### src/rtl/mul2_sched.sv
// mul2_sched: control sequencer for the MUL2 4x4 matrix-squaring datapath.
// Loads external operands, runs n_iter back-to-back squarings with result
// feedback, then strobes the downstream capture register and signals done.
// Optional abort support is compiled in when MUL2_SCHED_ABORT_EN is defined.
// All outputs are Moore outputs decoded from the registered state, so the
// asynchronous reset clears them without waiting for a clock edge.
module mul2_sched #(
    parameter int ITER_W  = 4,
    parameter int MUL_LAT = 1   // legal range 1..8
) (
    input  logic              clk_mul,
    input  logic              rstn_mul,
    input  logic              start,
    input  logic [ITER_W-1:0] n_iter,
    output logic              busy,
    output logic              done,
    output logic              ld_in,
    output logic              sel_fb,
    output logic              en_mul,
    output logic              cap_out,
    output logic [ITER_W-1:0] iter_cnt
`ifdef MUL2_SCHED_ABORT_EN
    ,
    input  logic              abort,
    output logic              aborted
`endif
);

    // State encoding
    localparam logic [2:0] S_IDLE = 3'd0;
    localparam logic [2:0] S_LOAD = 3'd1;
    localparam logic [2:0] S_MUL  = 3'd2;
    localparam logic [2:0] S_WAIT = 3'd3;
    localparam logic [2:0] S_FB   = 3'd4;
    localparam logic [2:0] S_CAP  = 3'd5;
    localparam logic [2:0] S_DONE = 3'd6;

    // The wait counter counts down MUL_LAT-1 .. 0, so 3 bits cover 1..8.
    localparam logic [2:0]        WAIT_INIT = 3'(MUL_LAT - 1);
    localparam logic [ITER_W-1:0] ITER_ONE  = ITER_W'(1);

    logic [2:0]        r_state;
    logic [2:0]        w_state_next;
    logic [ITER_W-1:0] r_n_iter;
    logic [ITER_W-1:0] r_iter_cnt;
    logic [2:0]        r_wait_cnt;

    logic              w_accept;      // start taken in IDLE this cycle
    logic              w_wait_last;   // final cycle of the latency wait
    logic [ITER_W:0]   w_iter_p1;     // iter_cnt+1, one bit wider so it never wraps
    logic              w_more;        // another squaring still needed
    logic              w_abort;
    logic              w_abort_hit;   // abort honoured on this edge

`ifdef MUL2_SCHED_ABORT_EN
    logic r_aborted;
    assign w_abort = abort;
`else
    assign w_abort = 1'b0;
`endif

    assign w_accept    = (r_state == S_IDLE) && start;
    assign w_wait_last = (r_state == S_WAIT) && (r_wait_cnt == 3'd0);
    assign w_iter_p1   = {1'b0, r_iter_cnt} + {{ITER_W{1'b0}}, 1'b1};
    assign w_more      = (w_iter_p1 < {1'b0, r_n_iter});
    // Abort is only meaningful while work is in flight; IDLE and DONE ignore it.
    assign w_abort_hit = w_abort && (r_state != S_IDLE) && (r_state != S_DONE);

    // Next-state decode; an honoured abort overrides the normal sequence
    always_comb begin
        w_state_next = r_state;
        case (r_state)
            S_IDLE: begin
                if (start) begin
                    w_state_next = (n_iter == '0) ? S_DONE : S_LOAD;
                end
            end
            S_LOAD: w_state_next = S_MUL;
            S_MUL:  w_state_next = S_WAIT;
            S_WAIT: begin
                if (r_wait_cnt == 3'd0) begin
                    w_state_next = w_more ? S_FB : S_CAP;
                end
            end
            S_FB:   w_state_next = S_MUL;
            S_CAP:  w_state_next = S_DONE;
            S_DONE: w_state_next = S_IDLE;
            default: w_state_next = S_IDLE;
        endcase
        if (w_abort_hit) begin
            w_state_next = S_IDLE;
        end
    end

    // State register
    always_ff @(posedge clk_mul or negedge rstn_mul) begin
        if (!rstn_mul) begin
            r_state <= S_IDLE;
        end else begin
            r_state <= w_state_next;
        end
    end

    // Latch the iteration target when a run is accepted; later n_iter changes are ignored
    always_ff @(posedge clk_mul or negedge rstn_mul) begin
        if (!rstn_mul) begin
            r_n_iter <= '0;
        end else if (w_accept) begin
            r_n_iter <= n_iter;
        end
    end

    // Completed-squaring count: cleared on accept, bumped at the end of each wait, held in IDLE
    always_ff @(posedge clk_mul or negedge rstn_mul) begin
        if (!rstn_mul) begin
            r_iter_cnt <= '0;
        end else if (w_accept) begin
            r_iter_cnt <= '0;
        end else if (w_wait_last && !w_abort_hit) begin
            r_iter_cnt <= r_iter_cnt + ITER_ONE;
        end
    end

    // Latency counter: armed in MUL, counts down through WAIT
    always_ff @(posedge clk_mul or negedge rstn_mul) begin
        if (!rstn_mul) begin
            r_wait_cnt <= 3'd0;
        end else if (r_state == S_MUL) begin
            r_wait_cnt <= WAIT_INIT;
        end else if ((r_state == S_WAIT) && (r_wait_cnt != 3'd0)) begin
            r_wait_cnt <= r_wait_cnt - 3'd1;
        end
    end

`ifdef MUL2_SCHED_ABORT_EN
    // One-cycle abort acknowledge in the cycle after the abort edge
    always_ff @(posedge clk_mul or negedge rstn_mul) begin
        if (!rstn_mul) begin
            r_aborted <= 1'b0;
        end else begin
            r_aborted <= w_abort_hit;
        end
    end

    assign aborted = r_aborted;
`endif

    // Moore output decode: at most one of ld_in/en_mul/cap_out/done per state
    always_comb begin
        busy    = (r_state != S_IDLE);
        ld_in   = 1'b0;
        sel_fb  = 1'b0;
        en_mul  = 1'b0;
        cap_out = 1'b0;
        done    = 1'b0;
        case (r_state)
            S_LOAD: ld_in = 1'b1;
            S_FB: begin
                ld_in  = 1'b1;
                sel_fb = 1'b1;
            end
            S_MUL:  en_mul  = 1'b1;
            S_CAP:  cap_out = 1'b1;
            S_DONE: done    = 1'b1;
            default: begin
                ld_in = 1'b0;
            end
        endcase
    end

    assign iter_cnt = r_iter_cnt;

endmodule

### config.mk
export PLATFORM = ihp-sg13g2
export DESIGN_NAME = mul2_sched
export DESIGN_NICKNAME = d
export VERILOG_FILES = /design/src/rtl/mul2_sched.sv
export SDC_FILE = /design/constraint.sdc
export NUM_CORES = 1
export LEC_CHECK = 0
export ABC_AREA = 1
export BUFFER_PORTS_ARGS = -buffer_cell sg13g2_buf_2
export CAP_MARGIN = 0
export CORE_AREA = 22 22 85 88
export CTS_CLUSTER_DIAMETER = 150
export DETAILED_ROUTE_END_ITERATION = 6
export DIE_AREA = 0 0 107 110
export MAX_ROUTING_LAYER = Metal4
export PLACE_DENSITY = 0.58
export SYNTH_ARGS = -nofsm -noshare
export SYNTH_HDL_FRONTEND = slang
export SYNTH_SLANG_ARGS = --single-unit
### constraint.sdc
create_clock -name clk_mul -period 2.9 [get_ports clk_mul]
set_clock_uncertainty 0.2 [all_clocks]
set_input_delay 0.145 -clock clk_mul [delete_from_list [all_inputs] [get_ports clk_mul]]
set_output_delay 0.145 -clock clk_mul [all_outputs]
set_load 0.005 [all_outputs]
==> results.sh, run 1 <==
export IMPL_start_kind="input pin"
export IMPL_netlist_top_cells_area="dfrbpq_1 48%, nand2_1 12%, o21ai_1 6.4%"
export IMPL_clockRootBuffer="buf_2"
export IMPL_clock_sinks=14
export IMPL_wirelength_metal2_mm=1.453
export IMPL_ir_drop_mv=3.233
export IMPL_insertion_delay_ns=0.18
export IMPL_synthCells=102
export IMPL_diodes=0
export IMPL_track_usage_pct=4.654
export IMPL_path_class="in -> reg"
export IMPL_synth_avg_cell_area_sq_um=14.00
export IMPL_hold_viol_final=0
export IMPL_die_h_um=110
export IMPL_antenna_found_initial=0
export IMPL_arrival_ns=1.09
export IMPL_setup_tns_ns=0
export IMPL_cts_buffers=3
export IMPL_clk_pin_slew_ns=0.08
export IMPL_port_buffer_count=16
export IMPL_whs_path_depth=1
export IMPL_antenna_left=0
export IMPL_fin_crit_sh_pct=41.99
export IMPL_wl_per_cell_um=19.85
export IMPL_htreeDepth=1
export IMPL_yosys_top_cells_count="24 x nand2_1, 14 x dfrbpq_1, 12 x inv_1, 10 x o21ai_1"
export IMPL_p_per_area_nw_per_um2=409.8
export IMPL_route_metal4_wl_um=49
export IMPL_overflow=0
export IMPL_cts_tree="done"
export IMPL_start_util_pct=35.34
export IMPL_tightest_slew_ns=0.2268
export IMPL_drc_errors=0
export IMPL_yosysSeqAreaShare_pct=48.03
export IMPL_fin_nets=138
export IMPL_multi_input_comb_area_sq_um=647.7
export IMPL_grt_pass1_wl_mm=4.248
export IMPL_hpwl_mm=2.023
export IMPL_drv_fanout=0
export IMPL_cp_max_fo=2
export IMPL_crit_required_ns=2.77
export IMPL_vias=702
export IMPL_grt_max_degree=9
export IMPL_hold_path_class="reg -> reg"
export IMPL_maxCapViolCount=0
export IMPL_die_area_sq_um=11770
export IMPL_die_w_um=107
export IMPL_min_period_ns=1.218
export IMPL_ioPinCount=17
export IMPL_hold_ws_ns=0.1001
export IMPL_synth_top_area_share_pct=48.03
export IMPL_wl_metal3_mm=1.058
export IMPL_synth_fp_nets=109
export IMPL_layout_drive_gt1_share_pct=28.68
export IMPL_cts_max_path_buffers=2
export IMPL_regToRegSetupSlack_ns=1.74
export IMPL_viasPerCell=5.442
export IMPL_first_pass_iters=4
export IMPL_synth_area_leader_cell="dfrbpq_1"
export IMPL_grt_pass1_vias=726
export IMPL_synth_seq_cells=14
export IMPL_status="complete, no violations"
export IMPL_gp_congestion=0.5942
export IMPL_max_slew_margin_pct=90.95
export IMPL_setup_viol=0
export IMPL_p_leak_nw=152.6
export IMPL_place_area_sq_um=1588
export IMPL_taps=0
export IMPL_end_kind="flip-flop"
export IMPL_drt_iter0_drc=47
export IMPL_syn_to_final_growth_pct=19.95
export IMPL_register_area_sq_um=685.8
export IMPL_syn_area_sq_um=1428
export IMPL_ys_types=19
export IMPL_synthMostInstantiatedCell="nand2_1"
export IMPL_rows=17
export IMPL_post_route_cell_area_sq_um=1713
export IMPL_fp_coreArea_sq_um=4041
export IMPL_rsz0062_at_grt="false"
export IMPL_slew_viol_final=0
export IMPL_r2r_cells=8
export IMPL_ys_warn_count=1
export IMPL_synth_main_ff_cell="dfrbpq_1"
export IMPL_wirelength_mm=2.561
export IMPL_n_fill_cell=259
export IMPL_topRoutingLayerUsed="Metal4"
export IMPL_fmax_mhz=821.2
-- routing by layer --
| layer | vias to the layer above | global-route usage, % |
|---|---|---|
| Metal1 | 385 | - |
| Metal3 | 11 | 5.000 |
| Metal4 | 0 | 0 |
| Metal2 | 306 | 8.864 |
| Metal5 | - | - |
-- state kept, by name, indices dropped and copies added (netlist names) --
signal / count
r_n_iter: 4
r_wait_cnt: 3
iter_cnt: 4
r_state: 3
-- logic make-up (layout without fill, tap and decap cells) --
group	after synthesis	after routing	synth area share (%)
xor+xnor	2	2	2.033
simple gates	55	55	33.42
buf+inv	16	43	6.607
flops	14	14	48.03
compound gates	15	15	9.911
-- layout by cell type, fill, tap and decap left out, drive strengths merged, types with 2 or more instances in the layout --
cell type / n
dlygate4sd3: 6
nand2: 32
nand3: 3
inv: 16
nor3: 3
dfrbpq: 14
xnor2: 2
nor2: 11
a21oi: 5
o21ai: 10
buf: 21
-- per-stage QoR --
step / setup slack (ns) / utilization (%) / power (mW) / cells
2_1_floorplan: 1.836 / - / 0.5617 / 102
3_3_place_gp: 1.799 / 39.29 / 0.6418 / 120
3_5_place_dp: 1.759 / 39.29 / 0.6463 / 120
4_1_cts: 1.678 / 41.98 / 0.7082 / 128
5_1_grt: 1.568 / 42.39 / 0.7555 / 129
6_report: 1.682 / 42.39 / 0.7020 / 129
-- final cells by class --
class                           instances  area share (%)
Multi-Input combinational cell         72           37.82
Inverter                               16           5.508
Timing Repair Buffer                   24           15.04
Sequential cell                        14           40.04
Clock buffer                            3           1.589
-- what timing repair did --
action / 4_1_cts / 5_1_grt
resized for setup: 0 / 0
setup buffers: 0 / 0
endpoints found under the hold margin: 5 / 2
hold buffers: 5 / 1
-- report_power, final --
part / internal, mW / switching [mW] / total (mW)
Clock: 0.0209 / 0.0388 / 0.0598
Combinational: 0.109 / 0.141 / 0.251
Sequential: 0.352 / 0.0398 / 0.392
Total: 0.482 / 0.220 / 0.702
-- final timing paths --
check,end,from
min,r_wait_cnt[2]$_DFFE_PN0P_,r_wait_cnt[2]$_DFFE_PN0P_
max in group asynchronous,iter_cnt[1]$_DFFE_PN0P_,rstn_mul
max reg2reg,r_state[0]$_DFFE_PN0P_,iter_cnt[0]$_DFFE_PN0P_
min reg2reg,r_wait_cnt[2]$_DFFE_PN0P_,r_wait_cnt[2]$_DFFE_PN0P_
min in group asynchronous,r_wait_cnt[2]$_DFFE_PN0P_,rstn_mul
max,r_state[0]$_DFFE_PN0P_,n_iter[1]
-- worst max-delay path, cell delays in order --
cell and delay [ns]:
dlygate4sd3_1 0.36, buf_2 0.08, inv_1 0.04, nand4_1 0.17
nand2_1 0.08, nand2_1 0.06, nor2_1 0.08, a21oi_2 0.07
No activity file was read; power rests on OpenSTA's default activity.
==> inputs of run 2 (changes only) <==
--- a/config.mk
+++ b/config.mk
@@ -13,7 +13,7 @@
 export DETAILED_ROUTE_END_ITERATION = 6
 export DIE_AREA = 0 0 107 110
 export MAX_ROUTING_LAYER = Metal4
-export PLACE_DENSITY = 0.58
+export PLACE_DENSITY = 0.6
 export SYNTH_ARGS = -nofsm -noshare
 export SYNTH_HDL_FRONTEND = slang
 export SYNTH_SLANG_ARGS = --single-unit
==> constraint.sdc (replaced) <==
create_clock -name clk_mul -period 1.1 [get_ports clk_mul]
set_clock_uncertainty 0.2 [all_clocks]
set_input_delay 0.055 -clock clk_mul [delete_from_list [all_inputs] [get_ports clk_mul]]
set_output_delay 0.055 -clock clk_mul [all_outputs]
set_load 0.005 [all_outputs]
==> results.sh, run 2 (same netlist as run 1, synthesis figures left out) <==
export IMPL_status="complete, no violations"
export IMPL_fin_nets=151
export IMPL_regToRegSetupSlack_ns=0.001
export IMPL_gp_congestion=0.6038
export IMPL_grt_max_degree=9
export IMPL_cts_buffers=3
export IMPL_wl_per_cell_um=19.07
export IMPL_post_route_util_pct=45.76
export IMPL_clock_sinks=14
export IMPL_rows=17
export IMPL_setup_viol=0
export IMPL_end_kind="flip-flop"
export IMPL_die_area_sq_um=11770
export IMPL_max_slew_margin_pct=93.84
export IMPL_antenna_left=0
export IMPL_cts_max_path_buffers=2
export IMPL_drc_errors=0
export IMPL_diodes=0
export IMPL_path_class="reg -> reg"
export IMPL_hold_viol_final=0
export IMPL_cts_tree="done"
export IMPL_p_leak_nw=144.6
export IMPL_overflow=0
export IMPL_arrival_ns=0.97
export IMPL_crit_required_ns=0.97
export IMPL_tightest_slew_ns=0.1543
export IMPL_ir_drop_mv=9.604
export IMPL_rsz0062_at_grt="true"
export IMPL_syn_to_final_growth_pct=29.48
export IMPL_mostFrequentLayoutCells="23 x nand2_1, 22 x buf_2, 12 x inv_1, 11 x buf_1, 10 x o21ai_1"
export IMPL_wirelength_mm=2.708
export IMPL_slew_viol_final=0
export IMPL_fin_crit_sh_pct=99.87
export IMPL_clk_pin_slew_ns=0.08
export IMPL_n_fill_cell=261
export IMPL_htreeDepth=1
export IMPL_fmax_mhz=910.2
export IMPL_antenna_found_initial=0
export IMPL_die_h_um=110
export IMPL_start_kind="flip-flop"
export IMPL_viasPerCell=5.254
export IMPL_min_period_ns=1.099
export IMPL_setup_tns_ns=0
export IMPL_drt_iter0_drc=66
export IMPL_insertion_delay_ns=0.18
export IMPL_final_common_cell="nand2_1"
export IMPL_hold_ws_ns=0.02353
export IMPL_hpwl_mm=2.053
export IMPL_start_util_pct=35.34
export IMPL_track_usage_pct=4.517
export IMPL_ioPinCount=17
export IMPL_clockRootBuffer="buf_2"
export IMPL_vias=746
export IMPL_drv_fanout=0
export IMPL_taps=0
export IMPL_grt_pass1_vias=739
export IMPL_maxCapViolCount=0
export IMPL_die_w_um=107
export IMPL_fp_coreArea_sq_um=4041
export IMPL_port_buffer_count=16
export IMPL_first_pass_iters=4
export IMPL_cp_max_fo=4
export IMPL_layout_drive_gt1_share_pct=33.80
export IMPL_grt_pass1_wl_mm=4.233
export IMPL_p_per_area_nw_per_um2=1071
export IMPL_hold_path_class="in -> reg"
[run 2: report_power, final]
| group | internal [mW] | switching (mW) |
|---|---|---|
| clock | 0.0551 | 0.0995 |
| combinational | 0.369 | 0.426 |
| sequential | 0.941 | 0.0885 |
[run 2: cell type report]
type / instances / area, sq um / share of cell area, %
clock buffers: 3 / 27.22 / 1.472
inverters: 16 / 94.35 / 5.103
multi-input cells: 72 / 658.6 / 35.62
flip-flops and latches: 14 / 694.9 / 37.59
repair buffers: 37 / 373.8 / 20.22
[run 2: final timing paths]
path | start | end | cells after the start
setup reg to reg | iter_cnt[2]$_DFFE_PN0P_ | r_state[0]$_DFFE_PN0P_ | 8
hold reg to reg | r_n_iter[0]$_DFFE_PN0P_ | r_n_iter[0]$_DFFE_PN0P_ | 2
setup / recovery | iter_cnt[2]$_DFFE_PN0P_ | r_state[0]$_DFFE_PN0P_ | 8
max in group asynchronous | rstn_mul | r_state[1]$_DFFE_PN0P_ | 3
hold / removal | n_iter[2] | r_state[2]$_DFFE_PN0P_ | 6
min in group asynchronous | rstn_mul | iter_cnt[2]$_DFFE_PN0P_ | 2
[run 2: what timing repair did]
item                                   4_1_cts  5_1_grt
gates cloned                                 0        0
resized for setup                            3        4
hold buffers                                 6        0
setup buffers                                1        6
endpoints found under the hold margin       13        0
setup endpoints to repair                    1        5
pin swaps                                    1        3
[run 2: layer usage]
layer / share of wire, % / up-vias / track usage, % / routed length, um
Metal2: 58 / 303 / 9.150 / 1579
Metal1: - / 413 / - / -
Metal3: 36 / 30 / 4.299 / 980
Metal5: 0 / - / - / 0
Metal4: 5.5 / 0 / 0.1634 / 149
[run 2: metrics by stage]
stage / cells / power, mW / cell area, sq um / worst slack (ns)
2_1_floorplan: 102 / 1.481 / 1428 / 0.03612
3_3_place_gp: 126 / 1.763 / 1651 / 0.02302
3_5_place_dp: 126 / 1.780 / 1651 / -0.04027
4_1_cts: 136 / 1.949 / 1789 / 0.003705
5_1_grt: 142 / 2.115 / 1849 / -0.06990
6_report: 142 / 1.979 / 1849 / 0.001383
[run 2: critical path: stages, from the launching register on]
cell	delay [ns]
dfrbpq_2	0.22
nand3_1	0.15
buf_1	0.12
nand3b_1	0.05
nand2_1	0.06
nand3_1	0.04
nand2_1	0.07
nand2_2	0.04
a21oi_2	0.04
==> inputs of run 3 (changes only) <==
==> constraint.sdc (replaced) <==
create_clock -name clk_mul -period 1.1 [get_ports clk_mul]
set_clock_uncertainty 0.2 [all_clocks]
set_input_delay 0.055 -clock clk_mul [delete_from_list [all_inputs] [get_ports clk_mul]]
set_output_delay 0.055 -clock clk_mul [all_outputs]
set_load 0.05 [all_outputs]
==> results.sh, run 3 (same netlist as run 1, synthesis figures left out) <==
export IMPL_status="complete, no violations"
export IMPL_fin_nets=150
export IMPL_drt_iter0_drc=34
export IMPL_start_kind="flip-flop"
export IMPL_clk_pin_slew_ns=0.08
export IMPL_layout_drive_gt1_share_pct=37.32
export IMPL_syn_to_final_growth_pct=33.04
export IMPL_max_slew_margin_pct=93.78
export IMPL_route_metal4_wl_um=20
export IMPL_ioPinCount=17
export IMPL_cts_buffers=3
export IMPL_wl_per_cell_um=18.59
export IMPL_setup_tns_ns=0
export IMPL_start_util_pct=35.34
export IMPL_port_buffer_count=16
export IMPL_antenna_left=0
export IMPL_r2r_cells=8
export IMPL_overflow=0
export IMPL_htreeDepth=1
export IMPL_clock_sinks=14
export IMPL_antenna_found_initial=0
export IMPL_clockRootBuffer="buf_2"
export IMPL_die_h_um=110
export IMPL_wl_metal3_mm=1.098
export IMPL_wirelength_metal2_mm=1.521
export IMPL_p_per_area_nw_per_um2=1200
export IMPL_wirelength_mm=2.640
export IMPL_setup_viol=0
export IMPL_fin_crit_sh_pct=98.26
export IMPL_maxCapViolCount=0
export IMPL_hold_path_class="in -> reg"
export IMPL_whs_path_depth=6
export IMPL_end_kind="flip-flop"
export IMPL_ir_drop_mv=9.215
export IMPL_die_w_um=107
export IMPL_viasPerCell=5.014
export IMPL_vias=712
export IMPL_mostFrequentLayoutCells="23 x nand2_1, 20 x buf_2, 11 x inv_1, 10 x o21ai_1"
export IMPL_drc_errors=0
export IMPL_grt_max_degree=9
export IMPL_hold_viol_final=0
export IMPL_cp_max_fo=4
export IMPL_p_leak_nw=141.4
export IMPL_taps=0
export IMPL_p_total_mw=2.280
export IMPL_post_route_util_pct=47.01
export IMPL_insertion_delay_ns=0.17
export IMPL_drv_fanout=0
export IMPL_grt_pass1_vias=717
export IMPL_cts_tree="done"
export IMPL_gp_congestion=0.6014
export IMPL_tightest_slew_ns=0.1560
export IMPL_grt_pass1_wl_mm=4.240
export IMPL_cts_max_path_buffers=2
export IMPL_path_class="reg -> reg"
export IMPL_fmax_mhz=925.2
export IMPL_topRoutingLayerUsed="Metal4"
export IMPL_final_common_cell="nand2_1"
export IMPL_rows=17
export IMPL_hpwl_mm=2.108
export IMPL_crit_required_ns=0.96
export IMPL_slew_viol_final=0
export IMPL_first_pass_iters=4
export IMPL_rsz0062_at_grt="true"
export IMPL_arrival_ns=0.94
export IMPL_min_period_ns=1.081
export IMPL_track_usage_pct=4.592
export IMPL_n_fill_cell=264
export IMPL_die_area_sq_um=11770
export IMPL_diodes=0
export IMPL_fp_coreArea_sq_um=4041
-- run 3: layer usage --
layer	up-vias	GRT usage, %
Metal2	294	8.946
Metal3	4	4.777
Metal1	414	-
Metal4	0	0
Metal5	-	-
-- run 3: final cells by class --
| type | count | area [sq um] | share of cell area (%) |
|---|---|---|---|
| clock buffers | 4 | 34.47 | 1.815 |
| inverters | 16 | 99.79 | 5.253 |
| multi-input cells | 72 | 669.5 | 35.24 |
| flip-flops and latches | 14 | 694.9 | 36.58 |
| repair buffers | 36 | 401.0 | 21.11 |
-- run 3: path summary, 6_finish.rpt --
path                                         start                 endpoint  slack, ns
max in group asynchronous                 rstn_mul  r_n_iter[0]$_DFFE_PN0P_       0.22
min                                      n_iter[2]   r_state[2]$_DFFE_PN0P_       0.02
max reg2reg                iter_cnt[1]$_DFFE_PN0P_   r_state[0]$_DFFE_PN0P_       0.02
min in group asynchronous                 rstn_mul   r_state[2]$_DFFE_PN0P_       0.28
min reg2reg                r_n_iter[0]$_DFFE_PN0P_  r_n_iter[0]$_DFFE_PN0P_       0.10
max                        iter_cnt[1]$_DFFE_PN0P_   r_state[0]$_DFFE_PN0P_       0.02
-- run 3: timing repair --
item                                    4_1_cts  5_1_grt
resized for setup                             2       10
hold buffers                                  6        0
endpoints found under the setup margin        2       15
gates cloned                                  0        0
setup buffers                                 2        6
hold endpoints to repair                     13        0
pin swaps                                     1        5
-- run 3: worst max-delay path, cell delays in order, from the launching register on --
cell and delay (ns):
dfrbpq_2 0.23, nand3_1 0.16, nand2_2 0.06, nand2_2 0.06
nand2_1 0.04, nand3_1 0.07, nand2_1 0.05, nand2_2 0.05
a21oi_2 0.05
-- run 3: metrics by stage --
step                      hold slack, ns  worst slack [ns]  cells  instance area [sq um]
after global placement           0.04918           0.02512    124                   1638
after CTS                        0.01375          0.003705    136                   1811
after detailed placement         0.05408           0.02181    124                   1638
final                            0.01887           0.01912    142                   1900
after global routing             0.02598          -0.07952    142                   1900
after floorplan                 -0.04799          -0.03531    102                   1446
-- run 3: report_power, final --
part           total (mW)  internal [mW]  switching, mW
Clock               0.167         0.0651          0.102
Combinational        1.09          0.430          0.655
Sequential           1.03          0.940         0.0867
Total                2.28           1.44          0.844
